## config.mk

```make
export PLATFORM = ihp-sg13g2
export DESIGN_NAME = gc_conf_writer
export DESIGN_NICKNAME = d
export VERILOG_FILES = /design/src/rtl/gc_conf_writer.sv
export SDC_FILE = /design/constraint.sdc
export NUM_CORES = 1
export LEC_CHECK = 0
export BUFFER_PORTS_ARGS = -buffer_cell sg13g2_buf_2
export CORE_AREA = 18 18 129 154
export DETAILED_ROUTE_END_ITERATION = 8
export DIE_AREA = 0 0 147 172
export PLACE_DENSITY = 0.87
export SLEW_MARGIN = 10
export SYNTH_ARGS = -nofsm -noshare
export SYNTH_HDL_FRONTEND = slang
export SYNTH_SLANG_ARGS = --single-unit
```

## constraint.sdc

```tcl
create_clock -name conf_clk -period 1.1 [get_ports conf_clk]
set_input_delay 0.22 -clock conf_clk [delete_from_list [all_inputs] [get_ports conf_clk]]
set_output_delay 0.22 -clock conf_clk [all_outputs]
set_load 0.02 [all_outputs]
```

## src/rtl/gc_conf_writer.sv

```systemverilog
// gc_conf_writer: per select code, fetches a header and N configuration words from memory and streams them into the selected sub-block.
// Optional macro GC_CONF_CHKSUM_EN: verifies a trailing XOR checksum word and reports a sticky conf_err on mismatch.
module gc_conf_writer #(
  parameter int unsigned DATA_W   = 32,
  parameter int unsigned ADDR_W   = 8,
  parameter int unsigned HDR_BASE = 0
) (
  input  logic              conf_clk,
  input  logic              reset,
  input  logic [2:0]        current_select,
  input  logic              pdone,
  output logic              mem_rd_en,
  output logic [ADDR_W-1:0] mem_addr,
  input  logic [DATA_W-1:0] mem_rd_data,
  output logic [5:0]        blk_wr_en,
  output logic [ADDR_W-1:0] blk_wr_addr,
  output logic [DATA_W-1:0] blk_wr_data,
  output logic              conf_ack,
  output logic              conf_err
);

  typedef enum logic [2:0] {
    S_IDLE   = 3'd0,
    S_HDR    = 3'd1,
    S_HLAT   = 3'd2,
    S_STREAM = 3'd3,
    S_CHK    = 3'd4,
    S_ACK    = 3'd5,
    S_ERR    = 3'd6
  } state_e;

  localparam logic [ADDR_W-1:0] HDR_BASE_A = ADDR_W'(HDR_BASE);

  function automatic logic [5:0] sel_onehot(input logic [2:0] s);
    sel_onehot = 6'b000001 << (s - 3'd1);
  endfunction

  state_e            state_q, state_d;
  logic [2:0]        sel_q, sel_d;
  logic [2:0]        done_sel_q, done_sel_d;
  logic [ADDR_W-1:0] ptr_q, ptr_d;
  logic [ADDR_W-1:0] remaining_q, remaining_d;
  logic [ADDR_W-1:0] wr_idx_q, wr_idx_d;
  logic              inflight_q, inflight_d;
  logic              rd_en_q, rd_en_d;
  logic [5:0]        wr_en_q, wr_en_d;
  logic [ADDR_W-1:0] wr_addr_q, wr_addr_d;
  logic [DATA_W-1:0] wr_data_q, wr_data_d;
  logic              ack_q, ack_d;
  logic [ADDR_W-1:0] hdr_addr_s;
  logic [ADDR_W-1:0] hdr_start_s;
  logic [ADDR_W-1:0] hdr_count_s;
`ifdef GC_CONF_CHKSUM_EN
  logic [DATA_W-1:0] xor_q, xor_d;
  logic              err_q, err_d;
`endif

  assign hdr_addr_s  = HDR_BASE_A + ADDR_W'(current_select) - ADDR_W'(1);
  assign hdr_start_s = mem_rd_data[ADDR_W-1:0];
  assign hdr_count_s = mem_rd_data[2*ADDR_W-1:ADDR_W];

  // Next-state and registered-output logic for the fetch/stream sequencer.
  always_comb begin
    state_d     = state_q;
    sel_d       = sel_q;
    done_sel_d  = done_sel_q;
    ptr_d       = ptr_q;
    remaining_d = remaining_q;
    wr_idx_d    = wr_idx_q;
    inflight_d  = 1'b0;
    rd_en_d     = 1'b0;
    wr_en_d     = 6'b000000;
    wr_addr_d   = wr_addr_q;
    wr_data_d   = wr_data_q;
    ack_d       = 1'b0;
`ifdef GC_CONF_CHKSUM_EN
    xor_d       = xor_q;
    err_d       = err_q;
`endif
    case (state_q)
      S_IDLE: begin
        if (current_select == 3'd0) begin
          done_sel_d = 3'd0;
        end else if (pdone && (current_select != 3'd7) && (current_select != done_sel_q)) begin
          sel_d   = current_select;
          rd_en_d = 1'b1;
          ptr_d   = hdr_addr_s;
          state_d = S_HDR;
        end else begin
          state_d = S_IDLE;
        end
      end
      S_HDR: begin
        state_d = S_HLAT;
      end
      S_HLAT: begin
        ptr_d    = hdr_start_s;
        wr_idx_d = {ADDR_W{1'b0}};
`ifdef GC_CONF_CHKSUM_EN
        xor_d    = {DATA_W{1'b0}};
`endif
        if (hdr_count_s == {ADDR_W{1'b0}}) begin
          remaining_d = {ADDR_W{1'b0}};
`ifdef GC_CONF_CHKSUM_EN
          rd_en_d     = 1'b1;
          state_d     = S_CHK;
`else
          state_d     = S_ACK;
`endif
        end else begin
          rd_en_d     = 1'b1;
          inflight_d  = 1'b1;
          remaining_d = hdr_count_s - ADDR_W'(1);
          state_d     = S_STREAM;
        end
      end
      S_STREAM: begin
        // inflight_q marks that mem_rd_data carries the word read last cycle
        if (inflight_q) begin
          wr_en_d   = sel_onehot(sel_q);
          wr_addr_d = wr_idx_q;
          wr_data_d = mem_rd_data;
          wr_idx_d  = wr_idx_q + ADDR_W'(1);
`ifdef GC_CONF_CHKSUM_EN
          xor_d     = xor_q ^ mem_rd_data;
`endif
        end else begin
          wr_en_d = 6'b000000;
        end
        if (remaining_q != {ADDR_W{1'b0}}) begin
          rd_en_d     = 1'b1;
          inflight_d  = 1'b1;
          ptr_d       = ptr_q + ADDR_W'(1);
          remaining_d = remaining_q - ADDR_W'(1);
        end else begin
`ifdef GC_CONF_CHKSUM_EN
          rd_en_d = 1'b1;
          ptr_d   = ptr_q + ADDR_W'(1);
          state_d = S_CHK;
`else
          state_d = S_ACK;
`endif
        end
      end
`ifdef GC_CONF_CHKSUM_EN
      S_CHK: begin
        if (mem_rd_data == xor_q) begin
          state_d = S_ACK;
        end else begin
          err_d   = 1'b1;
          state_d = S_ERR;
        end
      end
      S_ERR: begin
        state_d = S_ERR;
      end
`endif
      S_ACK: begin
        ack_d      = 1'b1;
        done_sel_d = sel_q;
        state_d    = S_IDLE;
      end
      default: begin
        state_d = S_IDLE;
      end
    endcase
  end

  // State and output registers; reset aborts any transfer in flight.
  always_ff @(posedge conf_clk or negedge reset) begin
    if (!reset) begin
      state_q     <= S_IDLE;
      sel_q       <= 3'd0;
      done_sel_q  <= 3'd0;
      ptr_q       <= {ADDR_W{1'b0}};
      remaining_q <= {ADDR_W{1'b0}};
      wr_idx_q    <= {ADDR_W{1'b0}};
      inflight_q  <= 1'b0;
      rd_en_q     <= 1'b0;
      wr_en_q     <= 6'b000000;
      wr_addr_q   <= {ADDR_W{1'b0}};
      wr_data_q   <= {DATA_W{1'b0}};
      ack_q       <= 1'b0;
`ifdef GC_CONF_CHKSUM_EN
      xor_q       <= {DATA_W{1'b0}};
      err_q       <= 1'b0;
`endif
    end else begin
      state_q     <= state_d;
      sel_q       <= sel_d;
      done_sel_q  <= done_sel_d;
      ptr_q       <= ptr_d;
      remaining_q <= remaining_d;
      wr_idx_q    <= wr_idx_d;
      inflight_q  <= inflight_d;
      rd_en_q     <= rd_en_d;
      wr_en_q     <= wr_en_d;
      wr_addr_q   <= wr_addr_d;
      wr_data_q   <= wr_data_d;
      ack_q       <= ack_d;
`ifdef GC_CONF_CHKSUM_EN
      xor_q       <= xor_d;
      err_q       <= err_d;
`endif
    end
  end

  assign mem_rd_en   = rd_en_q;
  assign mem_addr    = ptr_q;
  assign blk_wr_en   = wr_en_q;
  assign blk_wr_addr = wr_addr_q;
  assign blk_wr_data = wr_data_q;
  assign conf_ack    = ack_q;
`ifdef GC_CONF_CHKSUM_EN
  assign conf_err    = err_q;
`else
  assign conf_err    = 1'b0;
`endif

endmodule

```

## ihp-sg13g2_excerpts/config.mk

```make
# From ihp-sg13g2/config.mk (excerpt)
# The design's config.mk overrides what is set with ?=.
export DONT_USE_CELLS += \
sg13g2_lgcp_1 \
sg13g2_sighold \
sg13g2_slgcp_1 \
sg13g2_dfrbp_2
export IO_PLACER_V ?= Metal2
export IO_PLACER_H ?= Metal3
export CORE_MARGIN ?= 17.5
export PLACE_DENSITY ?= 0.65
export MIN_ROUTING_LAYER    ?= Metal2
export MAX_ROUTING_LAYER    ?= Metal5
```

## ihp-sg13g2_excerpts/tech.lef

```lef
# From ihp-sg13g2/lef/sg13g2_tech.lef (excerpt)
LAYER Metal2
  TYPE ROUTING ;
  DIRECTION VERTICAL ;
  PITCH 0.48 ;
  WIDTH 0.20 ;
END Metal2
LAYER Metal3
  TYPE ROUTING ;
  DIRECTION HORIZONTAL ;
  PITCH 0.42 ;
  WIDTH 0.20 ;
END Metal3
LAYER Metal4
  TYPE ROUTING ;
  DIRECTION VERTICAL ;
  PITCH 0.48 ;
  WIDTH 0.20 ;
END Metal4
LAYER Metal5
  TYPE ROUTING ;
  DIRECTION HORIZONTAL ;
  PITCH 0.42 ;
  WIDTH 0.20 ;
END Metal5
# From ihp-sg13g2/lef/sg13g2_stdcell.lef (excerpt)
SITE CoreSite
  CLASS CORE ;
  SIZE 0.48 BY 3.78 ;
END CoreSite
```

## ihp-sg13g2_excerpts/setRC.tcl

```tcl
# From ihp-sg13g2/setRC.tcl (excerpt)
# Resistance in kohm and capacitance in pF, per um of wire. Final timing uses extracted values instead.
set_layer_rc -layer Metal2 -resistance 2.53519E-03 -capacitance 1.69121E-04
set_layer_rc -layer Metal3 -resistance 1.54329E-03 -capacitance 1.82832E-04
set_layer_rc -layer Metal4 -resistance 6.31424E-04 -capacitance 1.66454E-04
set_layer_rc -layer Metal5 -resistance 6.84051E-04 -capacitance 8.57431E-05
set_wire_rc -signal -resistance 2.07259E-03 -capacitance 1.73072E-04
set_wire_rc -clock -resistance 2.48603E-03 -capacitance 1.44812E-04
```

## ihp-sg13g2_excerpts/cells.lib

```liberty
/* An excerpt, not the whole library; the values are those that the flow read. Cells: for some kinds
   of gate, the type with the most total area after synthesis (run 1). It also covers part of the
   worst setup path after synthesis (run 1). Some of that path's arcs have their delay table, with
   only the index points near the path's slews and loads. Of an arc's conditions, only those that
   set its delay on the path are kept. The other tables are samples, cut to their first index
   points. Everything else is left out. */
/* ihp-sg13g2/lib/sg13g2_stdcell_typ_1p20V_25C.lib */
library (sg13g2_stdcell_typ_1p20V_25C) {
  delay_model : table_lookup;
  capacitive_load_unit (1,pf);
  leakage_power_unit : "1pW";
  time_unit : "1ns";
  voltage_unit : "1V";
  nom_temperature : 25;
  nom_voltage : 1.2;
  operating_conditions (sg13g2_stdcell_typ_1p20V_25C) {
    process : 1;
    temperature : 25;
    voltage : 1.2;
  }
  power_lut_template (POWER_7x7ds1) {
    variable_1 : input_transition_time;
    variable_2 : total_output_net_capacitance;
  }
  lu_table_template (TIMING_DELAY_7x7ds1) {
    variable_1 : input_net_transition;
    variable_2 : total_output_net_capacitance;
  }
  power_lut_template (passive_POWER_7x1ds1) {
    variable_1 : input_transition_time;
  }
  cell (sg13g2_a21oi_2) {
    area : 14.5152;
    pin (Y) {
      direction : "output";
      function : "!((A1*A2)+B1)";
      max_capacitance : 0.6;
      timing () {
        related_pin : "A2";
        timing_sense : negative_unate;
        timing_type : combinational;
        cell_fall (TIMING_DELAY_7x7ds1) {
          index_1 ("0.0186, 0.0966");
          index_2 ("0.001, 0.0468, 0.078");
          values ( \
            "0.0407251, 0.137925, 0.202065", \
            "0.0687005, 0.175312, 0.239961" \
          );
        }
      }
    }
    pin (A1) {
      direction : "input";
      capacitance : 0.00581304;
    }
    pin (A2) {
      direction : "input";
      capacitance : 0.00608028;
    }
    pin (B1) {
      direction : "input";
      capacitance : 0.00564011;
    }
  }
  cell (sg13g2_and2_1) {
    area : 9.072;
    pin (X) {
      direction : "output";
      function : "(A*B)";
      max_capacitance : 0.3;
      timing () {
        related_pin : "A";
        timing_sense : positive_unate;
        timing_type : combinational;
        cell_rise (TIMING_DELAY_7x7ds1) {
          index_1 ("0.0966, 0.174, 0.3294, 0.6408");
          index_2 ("0.001, 0.0234, 0.039");
          values ( \
            "0.0984872, 0.168245, 0.211872", \
            "0.119611, 0.190195, 0.234048", \
            "0.149466, 0.222967, 0.266575", \
            "0.189275, 0.270038, 0.31354" \
          );
        }
      }
    }
    pin (A) {
      direction : "input";
      capacitance : 0.00254256;
    }
    pin (B) {
      direction : "input";
      capacitance : 0.00253612;
    }
  }
  cell (sg13g2_dfrbpq_1) {
    area : 48.9888;
    cell_leakage_power : 510.516;
    pin (Q) {
      direction : "output";
      function : "IQ";
      max_capacitance : 0.3;
      timing () {
        related_pin : "CLK";
        timing_sense : non_unate;
        timing_type : rising_edge;
        cell_fall (TIMING_DELAY_7x7ds1) {
          index_1 ("0.0186, 0.0966");
          index_2 ("0.0234, 0.039");
          values ( \
            "0.209118, 0.243731", \
            "0.246853, 0.281603" \
          );
        }
      }
    }
    pin (CLK) {
      direction : "input";
      capacitance : 0.00276968;
      internal_power () {
        rise_power (passive_POWER_7x1ds1) {
          index_1 ("0.0186, 0.0966");
          values ( \
            "0.0110468, 0.0106605" \
          );
        }
      }
    }
    pin (D) {
      direction : "input";
      capacitance : 0.00141962;
    }
    pin (RESET_B) {
      direction : "input";
      capacitance : 0.00508666;
    }
    ff (IQ,IQN) {
      clear : "RESET_B'";
      clocked_on : "CLK";
      next_state : "D";
    }
  }
  cell (sg13g2_mux2_1) {
    area : 18.144;
    cell_leakage_power : 246.339;
    pin (X) {
      direction : "output";
      function : "(!S*A0)+(S*A1)";
      max_capacitance : 0.3;
      timing () {
        related_pin : "S";
        timing_sense : negative_unate;
        timing_type : combinational;
        when : "(A0 * !A1)";
        cell_fall (TIMING_DELAY_7x7ds1) {
          index_1 ("0.0966, 0.174");
          index_2 ("0.001, 0.0234");
          values ( \
            "0.171992, 0.237997", \
            "0.193266, 0.259153" \
          );
        }
      }
      internal_power () {
        related_pin : "S";
        rise_power (POWER_7x7ds1) {
          index_1 ("0.0186, 0.0966");
          index_2 ("0.001, 0.0234, 0.039");
          values ( \
            "0.00907677, 0.00945737, 0.00948487", \
            "0.00898543, 0.00934673, 0.00940513" \
          );
        }
      }
    }
    pin (A0) {
      direction : "input";
      capacitance : 0.00278055;
    }
    pin (A1) {
      direction : "input";
      capacitance : 0.00288461;
    }
    pin (S) {
      direction : "input";
      capacitance : 0.00505031;
    }
  }
  cell (sg13g2_nand3_1) {
    area : 9.072;
    cell_leakage_power : 87.1848;
    pin (Y) {
      direction : "output";
      function : "!(A*B*C)";
      max_capacitance : 0.3;
    }
    pin (A) {
      direction : "input";
      capacitance : 0.00287977;
    }
    pin (B) {
      direction : "input";
      capacitance : 0.00300949;
    }
    pin (C) {
      direction : "input";
      capacitance : 0.00297917;
    }
  }
  cell (sg13g2_nor2_2) {
    area : 10.8864;
    pin (Y) {
      direction : "output";
      function : "!(A+B)";
      max_capacitance : 0.3;
      timing () {
        related_pin : "A";
        timing_sense : negative_unate;
        timing_type : combinational;
        cell_rise (TIMING_DELAY_7x7ds1) {
          index_1 ("0.0186, 0.0966");
          index_2 ("0.001, 0.0234");
          values ( \
            "0.0393946, 0.106203", \
            "0.0627281, 0.136898" \
          );
        }
      }
    }
    pin (A) {
      direction : "input";
      capacitance : 0.00580332;
    }
    pin (B) {
      direction : "input";
      capacitance : 0.00560432;
    }
  }
  cell (sg13g2_nor4_2) {
    area : 21.7728;
    pin (Y) {
      direction : "output";
      function : "!(A+B+C+D)";
      max_capacitance : 0.6;
      timing () {
        related_pin : "A";
        timing_sense : negative_unate;
        timing_type : combinational;
        cell_rise (TIMING_DELAY_7x7ds1) {
          index_1 ("0.0186, 0.0966");
          index_2 ("0.001, 0.0468, 0.078");
          values ( \
            "0.111204, 0.386114, 0.570494", \
            "0.13666, 0.41212, 0.597162" \
          );
        }
      }
    }
    pin (A) {
      direction : "input";
      capacitance : 0.00575888;
    }
    pin (B) {
      direction : "input";
      capacitance : 0.00571716;
    }
    pin (C) {
      direction : "input";
      capacitance : 0.00567206;
    }
    pin (D) {
      direction : "input";
      capacitance : 0.00553397;
    }
  }
  cell (sg13g2_o21ai_1) {
    area : 9.072;
    cell_leakage_power : 126.64;
    pin (Y) {
      direction : "output";
      function : "!((A1+A2)*B1)";
      max_capacitance : 0.3;
    }
    pin (A1) {
      direction : "input";
      capacitance : 0.00337155;
    }
    pin (A2) {
      direction : "input";
      capacitance : 0.0033406;
    }
    pin (B1) {
      direction : "input";
      capacitance : 0.00320963;
    }
  }
}
```

# Use of the excerpt's cells after synthesis (run 1)
synth_cells_by_type:
  columns: ["cell_type", "n", "area_um2"]
  rows:
  - ["dfrbpq_1", 82, 4017.1]
  - ["mux2_1", 42, 762.0]
  - ["o21ai_1", 47, 426.4]
  - ["nand3_1", 17, 154.2]
  - ["nor2_2", 4, 43.5]
  - ["nor4_2", 2, 43.5]
  - ["and2_1", 3, 27.2]
  - ["a21oi_2", 1, 14.5]
  - ["other types (29)", 165, 1567.2]
  - ["total", 363, 7055.7]

# Worst setup path after synthesis (run 1), arc by arc
# OpenSTA, ideal clock, no wires.
synth_launch:
  path_type: "register -> register"
  launch_clock_arrival_ns: 0.0000
synth_arcs:
  columns: ["cell_type", "arc", "edge_in_out", "input_transition_ns", "load_cap_pF", "arc_delay_ns"]
  rows:
  - ["dfrbpq_1", "CLK -> Q", "rise -> fall", 0.0000, 0.0261, 0.2062]
  - ["nor4_2", "A -> Y", "fall -> rise", 0.0868, 0.0144, 0.2138]
  - ["and2_1", "A -> X", "rise -> rise", 0.1824, 0.0092, 0.1470]
  - ["a21oi_2", "A2 -> Y", "rise -> fall", 0.0549, 0.0232, 0.1030]
  - ["nor2_2", "A -> Y", "fall -> rise", 0.0921, 0.0216, 0.1293]
  - ["mux2_1", "S -> X", "rise -> fall", 0.1109, 0.0014, 0.1772]
synth_capture:
  t_arrival_ns: 0.9765
  required_time_ns: 0.9771
  path_slack_ns: 0.0006

==> metrics.cfg, run 1 <==
[pwr]
p_leak_nw=406
clkPwrFrac_pct=14.6
sw_frac_of_total_pct=29.4
pwr-share-seq_pct=47.4
switchingPower_w=0.00387
power.density_nw_per_um2=1440
internal-power_w=0.00931
comb_power_share_pct=38.0
ir_drop_mv=31.2

[setup_path]
r2r_cells=5
critPathSlowestCell=nor4_2
crit_arrival_ps=1290
start_kind=register
crit_type=reg2reg
path_buf_inv=0
critPathMaxStageDelay_ps=200
reg2reg_to=mem_addr[4]
rrSetupSlack_ps=20
crit_chain=nor4_2, and2_2, a21oi_2, nor2_2, mux2_1
cp_max_fo=5
crit_path_start=remaining_q[2]
critical_path_required_ps=1310
crit_family=simple AND/OR/NAND/NOR gates
crit_path_end_kind=register
r2r_start=remaining_q[2]

[placed_design]
place_area_sq_um=8520
dp_cells=532
hpwl_mm=11.6
port_buffers=93
globalplace.congestion=0.509

[clock_network]
cts_tree=built
cts_inserted_buffers=17
clockRootBuffer=buf_4
clkLatencyLatePin_ps=330
clock-sinks=82
htree_levels=4
path_clk_slew_ps=30
clock_path_buffers=2

[drt]
via_per_inst=6.03
dr_total_vias=3450
drt-pass1-iter-count=4
route.antenna.remaining_nets=0
wl_metal3_mm=5.89
drc=0
maxUsedRoutingLayer=Metal4
post_drt_wl_per_cell_um=25.9
wl_metal2_mm=7.88
drt-initial-drc-count=199
wl_metal4_mm=1.04
drt-total-wl_mm=14.8

[outcome]
status=finished, violations left
violations=max-fanout violations

[logic_synthesis]
synth_seq_cells=82
synthTopCellsByArea=dfrbpq_1 57%, mux2_1 11%, o21ai_1 6.0%
yosysUniqueCellTypes=37
synth_top_area_cell=dfrbpq_1
synthCells=363
netlist_area_sq_um=7060
synth_xor_xnor_area_share_pct=2.06
syn_area_per_cell_sq_um=19.4
yosysMostFrequentCell=dfrbpq_1
syn_nets=401
synthSimpleGateAreaFrac_pct=14.9
synth_mux_area_share_pct=10.8
synth_top_cells_by_count=82 x dfrbpq_1, 47 x o21ai_1, 42 x mux2_1
synth.top_cell.area_share_pct=56.9
yosysWarnings=1
ys.flop_type=dfrbpq_1
synth_compound_area_share_pct=11.4
synth_comb_area_leader=simple AND/OR/NAND/NOR gates
synth-seq-area-share_pct=56.9

[global_route]
antenna_found_initial=0
grt_pass1_wl_mm=22.6
grt_pass1_vias=3428
grt.overflow.total=0
grt_max_degree=17
grt.total_usage_pct=7.93

[floorplan]
die_h_um=172
core_sq_um=14600
taps=0
fp.dieArea_sq_um=25300
start_util_pct=48.3
fp-row-count=35
die_x_um=147
io-pin-count=95

[run]
max_cap_violations=0

[final_layout]
drive_above_1_share_pct=28.8
stdcell_count=572
area_growth_pct=29.4
diodes=0
fin_nets=598
design_area_sq_um=9130

[hold_path]
hold_path_class=in2reg
whs_path_depth=2
min_from=mem_rd_data[22]
min_to=blk_wr_data[22]

[timing]
fmax_mhz=925
hold_viol_final=0
period_share_pct=98.3
rsz0062_at_grt=yes
slew_viol_final=0
slew_headroom_pct=89.5
setup_viol=0
period_minus_slack_ps=1080
final.setup_skew_ps=5.24
tightest_slew_ps=262
drv_fanout=1

cells in the final DEF (no fill, tap or decap), types with 2 or more instances in the layout:
cell	instances
nand2_1	20
a22oi_1	13
buf_1	71
o21ai_1	47
nand4_1	4
nand2_2	2
nor3_1	9
or4_1	2
and3_1	2
and2_2	2
buf_2	110
or2_1	5
xor2_1	5
or3_1	2
buf_8	19
mux2_1	42
nor2_2	4
a221oi_1	2
nand2b_1	8
nor2_1	14
a21oi_1	14
nor3_2	3
nor4_2	3
dfrbpq_2	8
dfrbpq_1	74
xnor2_1	5
buf_4	10
a21o_1	5
nor4_1	4
and4_1	3
nand3_1	17
inv_1	35
timing repair:
item	in CTS	in global routing
pin swaps	2	13
endpoints found under the setup margin	5	33
setup buffers	0	9
resized for setup	2	21
hold buffers	0	0
routing by layer:
metal | up-vias | GRT usage, %
Metal1 | 1765 | -
Metal2 | 1546 | 21.3
Metal3 | 139 | 11.3
Metal4 | 0 | 0.654
Metal5 | - | 0
how the worst max path moves through the flow:
stage / to / depth (start not counted) / slack [ps]
after floorplan: mem_addr[0] / 5 / 0.6
after global placement: mem_addr[7] / 7 / -30
after detailed placement: mem_addr[7] / 8 / -70
after CTS: mem_addr[1] / 7 / 2
after global routing: mem_addr[4] / 5 / -60
final: mem_addr[4] / 5 / 20
metrics by stage:
stage	total power (W)	worst slack, ps	hold WS (ps)	utilization (%)	setup TNS [ps]
5_1_grt	0.0139	-62.5	53.2	62.5	-348
2_1_floorplan	0.00917	0.578	273	-	0
3_3_place_gp	0.0109	-28.0	273	58.3	-74.9
3_5_place_dp	0.0111	-73.2	296	58.3	-427
6_report	0.0132	19.1	78.0	62.5	0
4_1_cts	0.0131	1.76	63.9	61.6	0
power groups by stage:
stage                     logic (W)  registers, W  clock network, W
after floorplan             0.00245       0.00672                 0
after global placement      0.00467       0.00620                 0
after detailed placement    0.00482       0.00625                 0
after CTS                   0.00487       0.00622           0.00197
after global routing        0.00548       0.00634           0.00209
final                       0.00501       0.00624           0.00193
registers in the layout (all words and copies together), names as in the netlist, 6 cells and up:
signal / count
blk_wr_data: 32
wr_idx_q: 8
remaining_q: 8
blk_wr_addr: 8
mem_addr: 8
blk_wr_en: 6
logic make-up after synthesis:
family                 count (synthesis)
AO/OA/AOI/OAI                         82
AND/OR/NAND/NOR                      110
multiplexers                          42
XOR/XNOR                              10
other                                  1
flip-flops                            82
buffers and inverters                 36
cell type report:
| class | count | area (sq um) |
|---|---|---|
| fill | 733 | 5480 |
| clock buffer | 17 | 392 |
| inverter | 21 | 114 |
| clock inverter | 14 | 76.2 |
| tie | 1 | 7.26 |
| multi-input combinational | 244 | 2790 |
| timing repair buffer | 193 | 1710 |
| sequential | 82 | 4030 |
No activity file was read; power rests on OpenSTA's default activity.
==> run 2, diff against run 1 <==
BUFFER_PORTS_ARGS = not set   (was -buffer_cell sg13g2_buf_2)
CORE_AREA = 18 18 125 149   (was 18 18 129 154)
DIE_AREA = 0 0 143 167   (was 0 0 147 172)
DONT_BUFFER_PORTS = 1   (was not set)
PLACE_DENSITY = 0.84   (was 0.87)
==> metrics.cfg, run 2 (same netlist as run 1, synthesis figures left out) <==
[timing]
rsz0062_at_grt=yes
period_minus_slack_ps=1080  ; -1.10 ps
setup_ws_ps=20.2  ; +1.10 ps
drv_fanout=1  ; unchanged
slew_headroom_pct=88.2  ; -1.4 points
tightest_slew_ps=297  ; +34.4 ps
holdWs_ps=-7.58  ; -85.6 ps
fmax_mhz=926  ; +0.10%
period_share_pct=98.2  ; -0.10 points
hold_viol_final=6  ; +6
setup_viol=0  ; unchanged
final.setup_skew_ps=4.46  ; -0.783 ps
slew_viol_final=0  ; unchanged

[drt]
route.antenna.remaining_nets=0  ; unchanged
drc=0  ; unchanged
via_per_inst=6.37  ; +5.6%
post_drt_wl_per_cell_um=29.8  ; +15%
dr_total_vias=2949  ; -15%
drt-pass1-iter-count=4  ; unchanged
drt-initial-drc-count=189  ; -5.0%
drt-total-wl_mm=13.8  ; -6.8%

[clock_network]
path_clk_slew_ps=30  ; about the same
clkLatencyLatePin_ps=340  ; about the same
clock_path_buffers=2  ; unchanged
clockRootBuffer=buf_4
htree_levels=4  ; unchanged
clock-sinks=82  ; unchanged
cts_inserted_buffers=17  ; unchanged
cts_tree=built

[final_layout]
final_cell_mix=75 x dfrbpq_1, 47 x o21ai_1, 42 x mux2_1
diodes=0  ; unchanged
seqCellArea_sq_um=4030  ; about the same
utilization_pct=61.2  ; -1.3 points
final_common_cell=dfrbpq_1
fillCellCount=636  ; -13%
largest_register_ffs=32  ; unchanged
area_growth_pct=18.9
multi_input_area_sq_um=2790  ; about the same
fin_nets=489  ; -18%
drive_above_1_share_pct=15.1  ; -14 points

[pwr]
power.total_w=0.0125  ; -5.0%
internal-power_w=0.00887  ; -4.8%
switchingPower_w=0.00366  ; -5.5%
clkPwrFrac_pct=15.4  ; +0.8 points
ir_drop_mv=12.7  ; -59%
comb_power_share_pct=30.5  ; -7.5 points
p_leak_nw=400  ; -1.5%
sw_frac_of_total_pct=29.2  ; -0.16 points
pwr-share-seq_pct=54.1  ; +6.7 points
power.density_nw_per_um2=1490  ; +3.4%

[setup_path]
r2r_start=remaining_q[1]
crit_type=reg2reg
reg2reg_to=mem_addr[4]
critical_path_required_ps=1320  ; about the same
crit_path_end_kind=register
critPathSlowestCell=nor4_2
critPathMaxStageDelay_ps=210  ; about the same
crit_chain=nor4_2, and2_1, a21oi_2, nor2_2, mux2_1
r2r_cells=5  ; unchanged
cp_max_fo=5  ; unchanged
start_kind=register
crit_arrival_ps=1300  ; about the same
rrSetupSlack_ps=20  ; about the same

[floorplan]
die_h_um=167  ; -2.9%
fp-row-count=34  ; -2.9%
start_util_pct=51.5  ; +3.2 points
taps=0  ; unchanged
fp.dieArea_sq_um=23900  ; -5.5%
die_x_um=143  ; -2.7%
core_sq_um=13700  ; -6.2%
io-pin-count=95  ; unchanged

[placed_design]
globalplace.congestion=0.544  ; +7.0%
dp_slack_ps=-31.5  ; +41.7 ps
hpwl_mm=9.98  ; -14%
port_buffers=0  ; -100%

[outcome]
status=finished, violations left
violations=negative hold slack, max-fanout violations

[run]
max_cap_violations=0  ; unchanged

[global_route]
grt_max_degree=83  ; +66
grt.total_usage_pct=7.49  ; -0.44 points
antenna_found_initial=0  ; unchanged
grt_pass1_wl_mm=20.0  ; -11%
grt.overflow.total=0  ; unchanged
grt_pass1_vias=2796  ; -18%

[hold_path]
hold_path_class=in2async

## run 2: changes by cell type in the layout (fill, tap and decap cells not counted), moves of 2 or more
cell           previous run  this run
buf_2                   110        17
buf_1                    71        31
buf_4                    10         8
dlygate4sd3_1             0        26
## run 2: power by group through the flow
stage	clock (W)	combinational (W)	sequential, W
floorplan	0	0.00245	0.00672
global placement	0	0.00341	0.00676
detailed placement	0	0.00356	0.00681
CTS	0.00197	0.00361	0.00677
global route	0.00207	0.00417	0.00690
finish	0.00193	0.00382	0.00677
## run 2: cell type report
type | count | share of cell area, %
timing repair buffer | 84 | 11.6
clock inverter | 14 | 0.909
multi-input combinational | 244 | 33.3
tie | 1 | 0.0865
clock buffer | 17 | 4.67
inverter | 21 | 1.36
sequential | 82 | 48.0
## run 2: critical path, delay by kind of cell, from the launching register on
family	cells	cell delay, ps
AO/OA/AOI/OAI	1	80
multiplexers	1	190
AND/OR/NAND/NOR	3	500
flip-flops	1	190
## run 2: timing repair
action	in CTS	in global routing
hold buffers	3	23
hold endpoints to repair	3	23
setup buffers	0	5
endpoints found under the setup margin	13	32
cloned	0	0
gates resized for setup	3	28
pin swaps	0	14
## run 2: worst max path at each step
| stage | start | to | slack [ps] | depth (start not counted) |
|---|---|---|---|---|
| after floorplan | remaining_q[0] | mem_addr[0] | 0.6 | 5 |
| after global placement | state_q[2] | mem_addr[0] | -10 | 6 |
| after detailed placement | state_q[2] | mem_addr[0] | -30 | 6 |
| after CTS | state_q[0] | remaining_q[0] | 3 | 6 |
| after global routing | remaining_q[1] | mem_addr[4] | -30 | 5 |
| final | remaining_q[1] | mem_addr[4] | 20 | 5 |
## run 2: stage by stage
stage	TNS, ps	std cells	area (sq um)	hold slack, ps
after floorplan	0	363	7060	273
after global placement	-13.4	401	7360	279
after detailed placement	-115	401	7360	304
after CTS	0	435	7890	0.251
after global routing	-319	463	8390	-3.16
final	0	463	8390	-7.58
## run 2: routing by layer
| layer | part of all wire [%] | wire, um | global-route usage, % | up-vias |
|---|---|---|---|---|
| Metal4 | 4.8 | 667 | 0.527 | 0 |
| Metal1 | - | - | - | 1537 |
| Metal5 | 0 | 0 | 0 | - |
| Metal2 | 55 | 7540 | 19.7 | 1318 |
| Metal3 | 41 | 5600 | 10.7 | 94 |
==> run 3, diff against run 2 <==
CTS_BUF_LIST = sg13g2_buf_16   (was not set)
SETUP_SLACK_MARGIN = 0.4   (was not set)
==> metrics.cfg, run 3 (same netlist as run 1, synthesis figures left out) <==
[final_layout]
area_growth_pct=32.9
fin_nets=509  ; +4.1%
largest_register_ffs=32  ; unchanged
fillCellCount=553  ; -13%
multi_input_area_sq_um=2920  ; +4.4%
final_common_cell=buf_1
diodes=0  ; unchanged
drive_above_1_share_pct=31.9  ; +17 points
seqCellArea_sq_um=4110  ; +2.0%
final_cell_mix=58 x buf_1, 51 x dfrbpq_2, 47 x o21ai_1

[drt]
drc=0  ; unchanged
dr_total_vias=3232  ; +9.6%
route.antenna.remaining_nets=0  ; unchanged
drt-pass1-iter-count=4  ; unchanged
drt-total-wl_mm=15.1  ; +9.7%
post_drt_wl_per_cell_um=31.3  ; +5.1%
drt-initial-drc-count=247  ; +31%
via_per_inst=6.69  ; +5.1%

[outcome]
status=finished, violations left
violations=max-fanout violations, negative setup slack

[global_route]
antenna_found_initial=0  ; unchanged
grt_pass1_wl_mm=22.0  ; +9.7%
grt_max_degree=83  ; unchanged
grt.overflow.total=0  ; unchanged
grt_pass1_vias=3124  ; +12%
grt.total_usage_pct=8.18  ; +0.69 points

[clock_network]
clockRootBuffer=buf_16
clkLatencyLatePin_ps=220  ; -120 ps
clock_path_buffers=2  ; unchanged
cts_tree=built
htree_levels=4  ; unchanged
clock-sinks=82  ; unchanged
path_clk_slew_ps=30  ; about the same
cts_inserted_buffers=17  ; unchanged

[floorplan]
start_util_pct=51.5  ; unchanged
fp.dieArea_sq_um=23900  ; unchanged
die_h_um=167  ; unchanged
io-pin-count=95  ; unchanged
fp-row-count=34  ; unchanged
die_x_um=143  ; unchanged
core_sq_um=13700  ; unchanged
taps=0  ; unchanged

[placed_design]
globalplace.congestion=0.505  ; -7.2%
dp_slack_ps=-44.8  ; -13.3 ps
hpwl_mm=9.57  ; -4.1%
port_buffers=0  ; unchanged

[run]
max_cap_violations=0  ; unchanged

[timing]
holdWs_ps=112  ; +120 ps
period_minus_slack_ps=1210  ; +131 ps
drv_fanout=1  ; unchanged
final.setup_skew_ps=19.2  ; +14.8 ps
slew_viol_final=0  ; unchanged
final.setup.tns_ps=-542  ; -542 ps
period_share_pct=110  ; +12 points
fmax_mhz=826  ; -11%
rsz0062_at_grt=yes
setup_ws_ps=-111  ; -131 ps
slew_headroom_pct=86.9  ; -1.3 points
setup_viol=11  ; +11
hold_viol_final=0  ; -6
tightest_slew_ps=328  ; +31.5 ps

[setup_path]
crit_type=reg2reg
crit_chain=nor4_2, and2_2, a21oi_2, buf_2, buf_8, buf_1, mux2_1
crit_path_end_kind=register
reg2reg_to=remaining_q[0]
r2r_start=remaining_q[0]
path_buf_inv=3  ; +3
cp_max_fo=4  ; -1
critPathSlowestCell=nor4_2
start_kind=register
r2r_cells=7  ; +2
critPathMaxStageDelay_ps=240  ; +30 ps
crit_path_start=remaining_q[0]
crit_family=simple AND/OR/NAND/NOR gates
critical_path_required_ps=1190  ; -130 ps
crit_arrival_ps=1300  ; about the same
rrSetupSlack_ps=-110  ; -130 ps

[pwr]
p_leak_nw=368  ; -7.9%
power.density_nw_per_um2=1660  ; +11%
ir_drop_mv=11.0  ; -13%

[hold_path]
hold_path_class=in2async

## run 3: cell count changes in the layout (fill, tap and decap cells not counted), moves of 3 or more
cell           before  now
buf_8              19   22
nor3_1             10    3
nand2_2             3    9
dfrbpq_1           75   31
nor4_2              3    6
buf_4               8    2
dlygate4sd3_1      26    0
buf_16              0   23
nor4_1              4    1
nor3_2              2    9
nand2_1            19   13
buf_1              31   58
dfrbpq_2            7   51
## run 3: worst max path at each step
stage / endpoint / cells after the start
global route: remaining_q[0] / 7
finish: remaining_q[0] / 7
CTS: mem_addr[0] / 5
global placement: remaining_q[0] / 5
floorplan: mem_addr[4] / 5
detailed placement: remaining_q[0] / 5
## run 3: routing by layer
metal	global-route usage [%]	wire length [um]	vias to the layer above
Metal1	-	-	1588
Metal2	22.4	8640	1522
Metal3	11.3	5920	122
Metal4	0.150	585	0
Metal5	0	0	-
## run 3: per-stage QoR
step | cell area [sq um] | utilization, % | instances | total power [W]
after floorplan | 7420 | - | 363 | 0.00981
after global placement | 7380 | 53.9 | 392 | 0.0102
after detailed placement | 7380 | 53.9 | 392 | 0.0103
after CTS | 8950 | 65.4 | 465 | 0.0147
after global routing | 9380 | 68.5 | 483 | 0.0162
final | 9380 | 68.5 | 483 | 0.0155
## run 3: worst register-to-register path, delay by kind of cell, from the launching register on
family	cells	stage delay, ps
and+or+nand+nor	2	420
buffers and inverters	3	270
DFF	1	190
AOI/OAI and AO/OA	1	90
muxes	1	130
## run 3: repair_timing
item	CTS	global route
pin swaps	30	30
endpoints found under the setup margin	102	117
gates resized for setup	82	50
hold buffers	0	0
setup buffers	42	18
## run 3: cell type report
| class | count | share of cell area (%) |
|---|---|---|
| clock inverter | 14 | 0.812 |
| sequential | 82 | 43.8 |
| inverter | 21 | 1.22 |
| tie | 1 | 0.0774 |
| multi-input combinational | 244 | 31.1 |
| timing repair buffer | 104 | 14.8 |
| clock buffer | 17 | 8.22 |
## run 3: report_power, final
part | switching, W | internal, W
clock network | 0.000979 | 0.00226
logic | 0.00229 | 0.00305
registers | 0.00103 | 0.00593
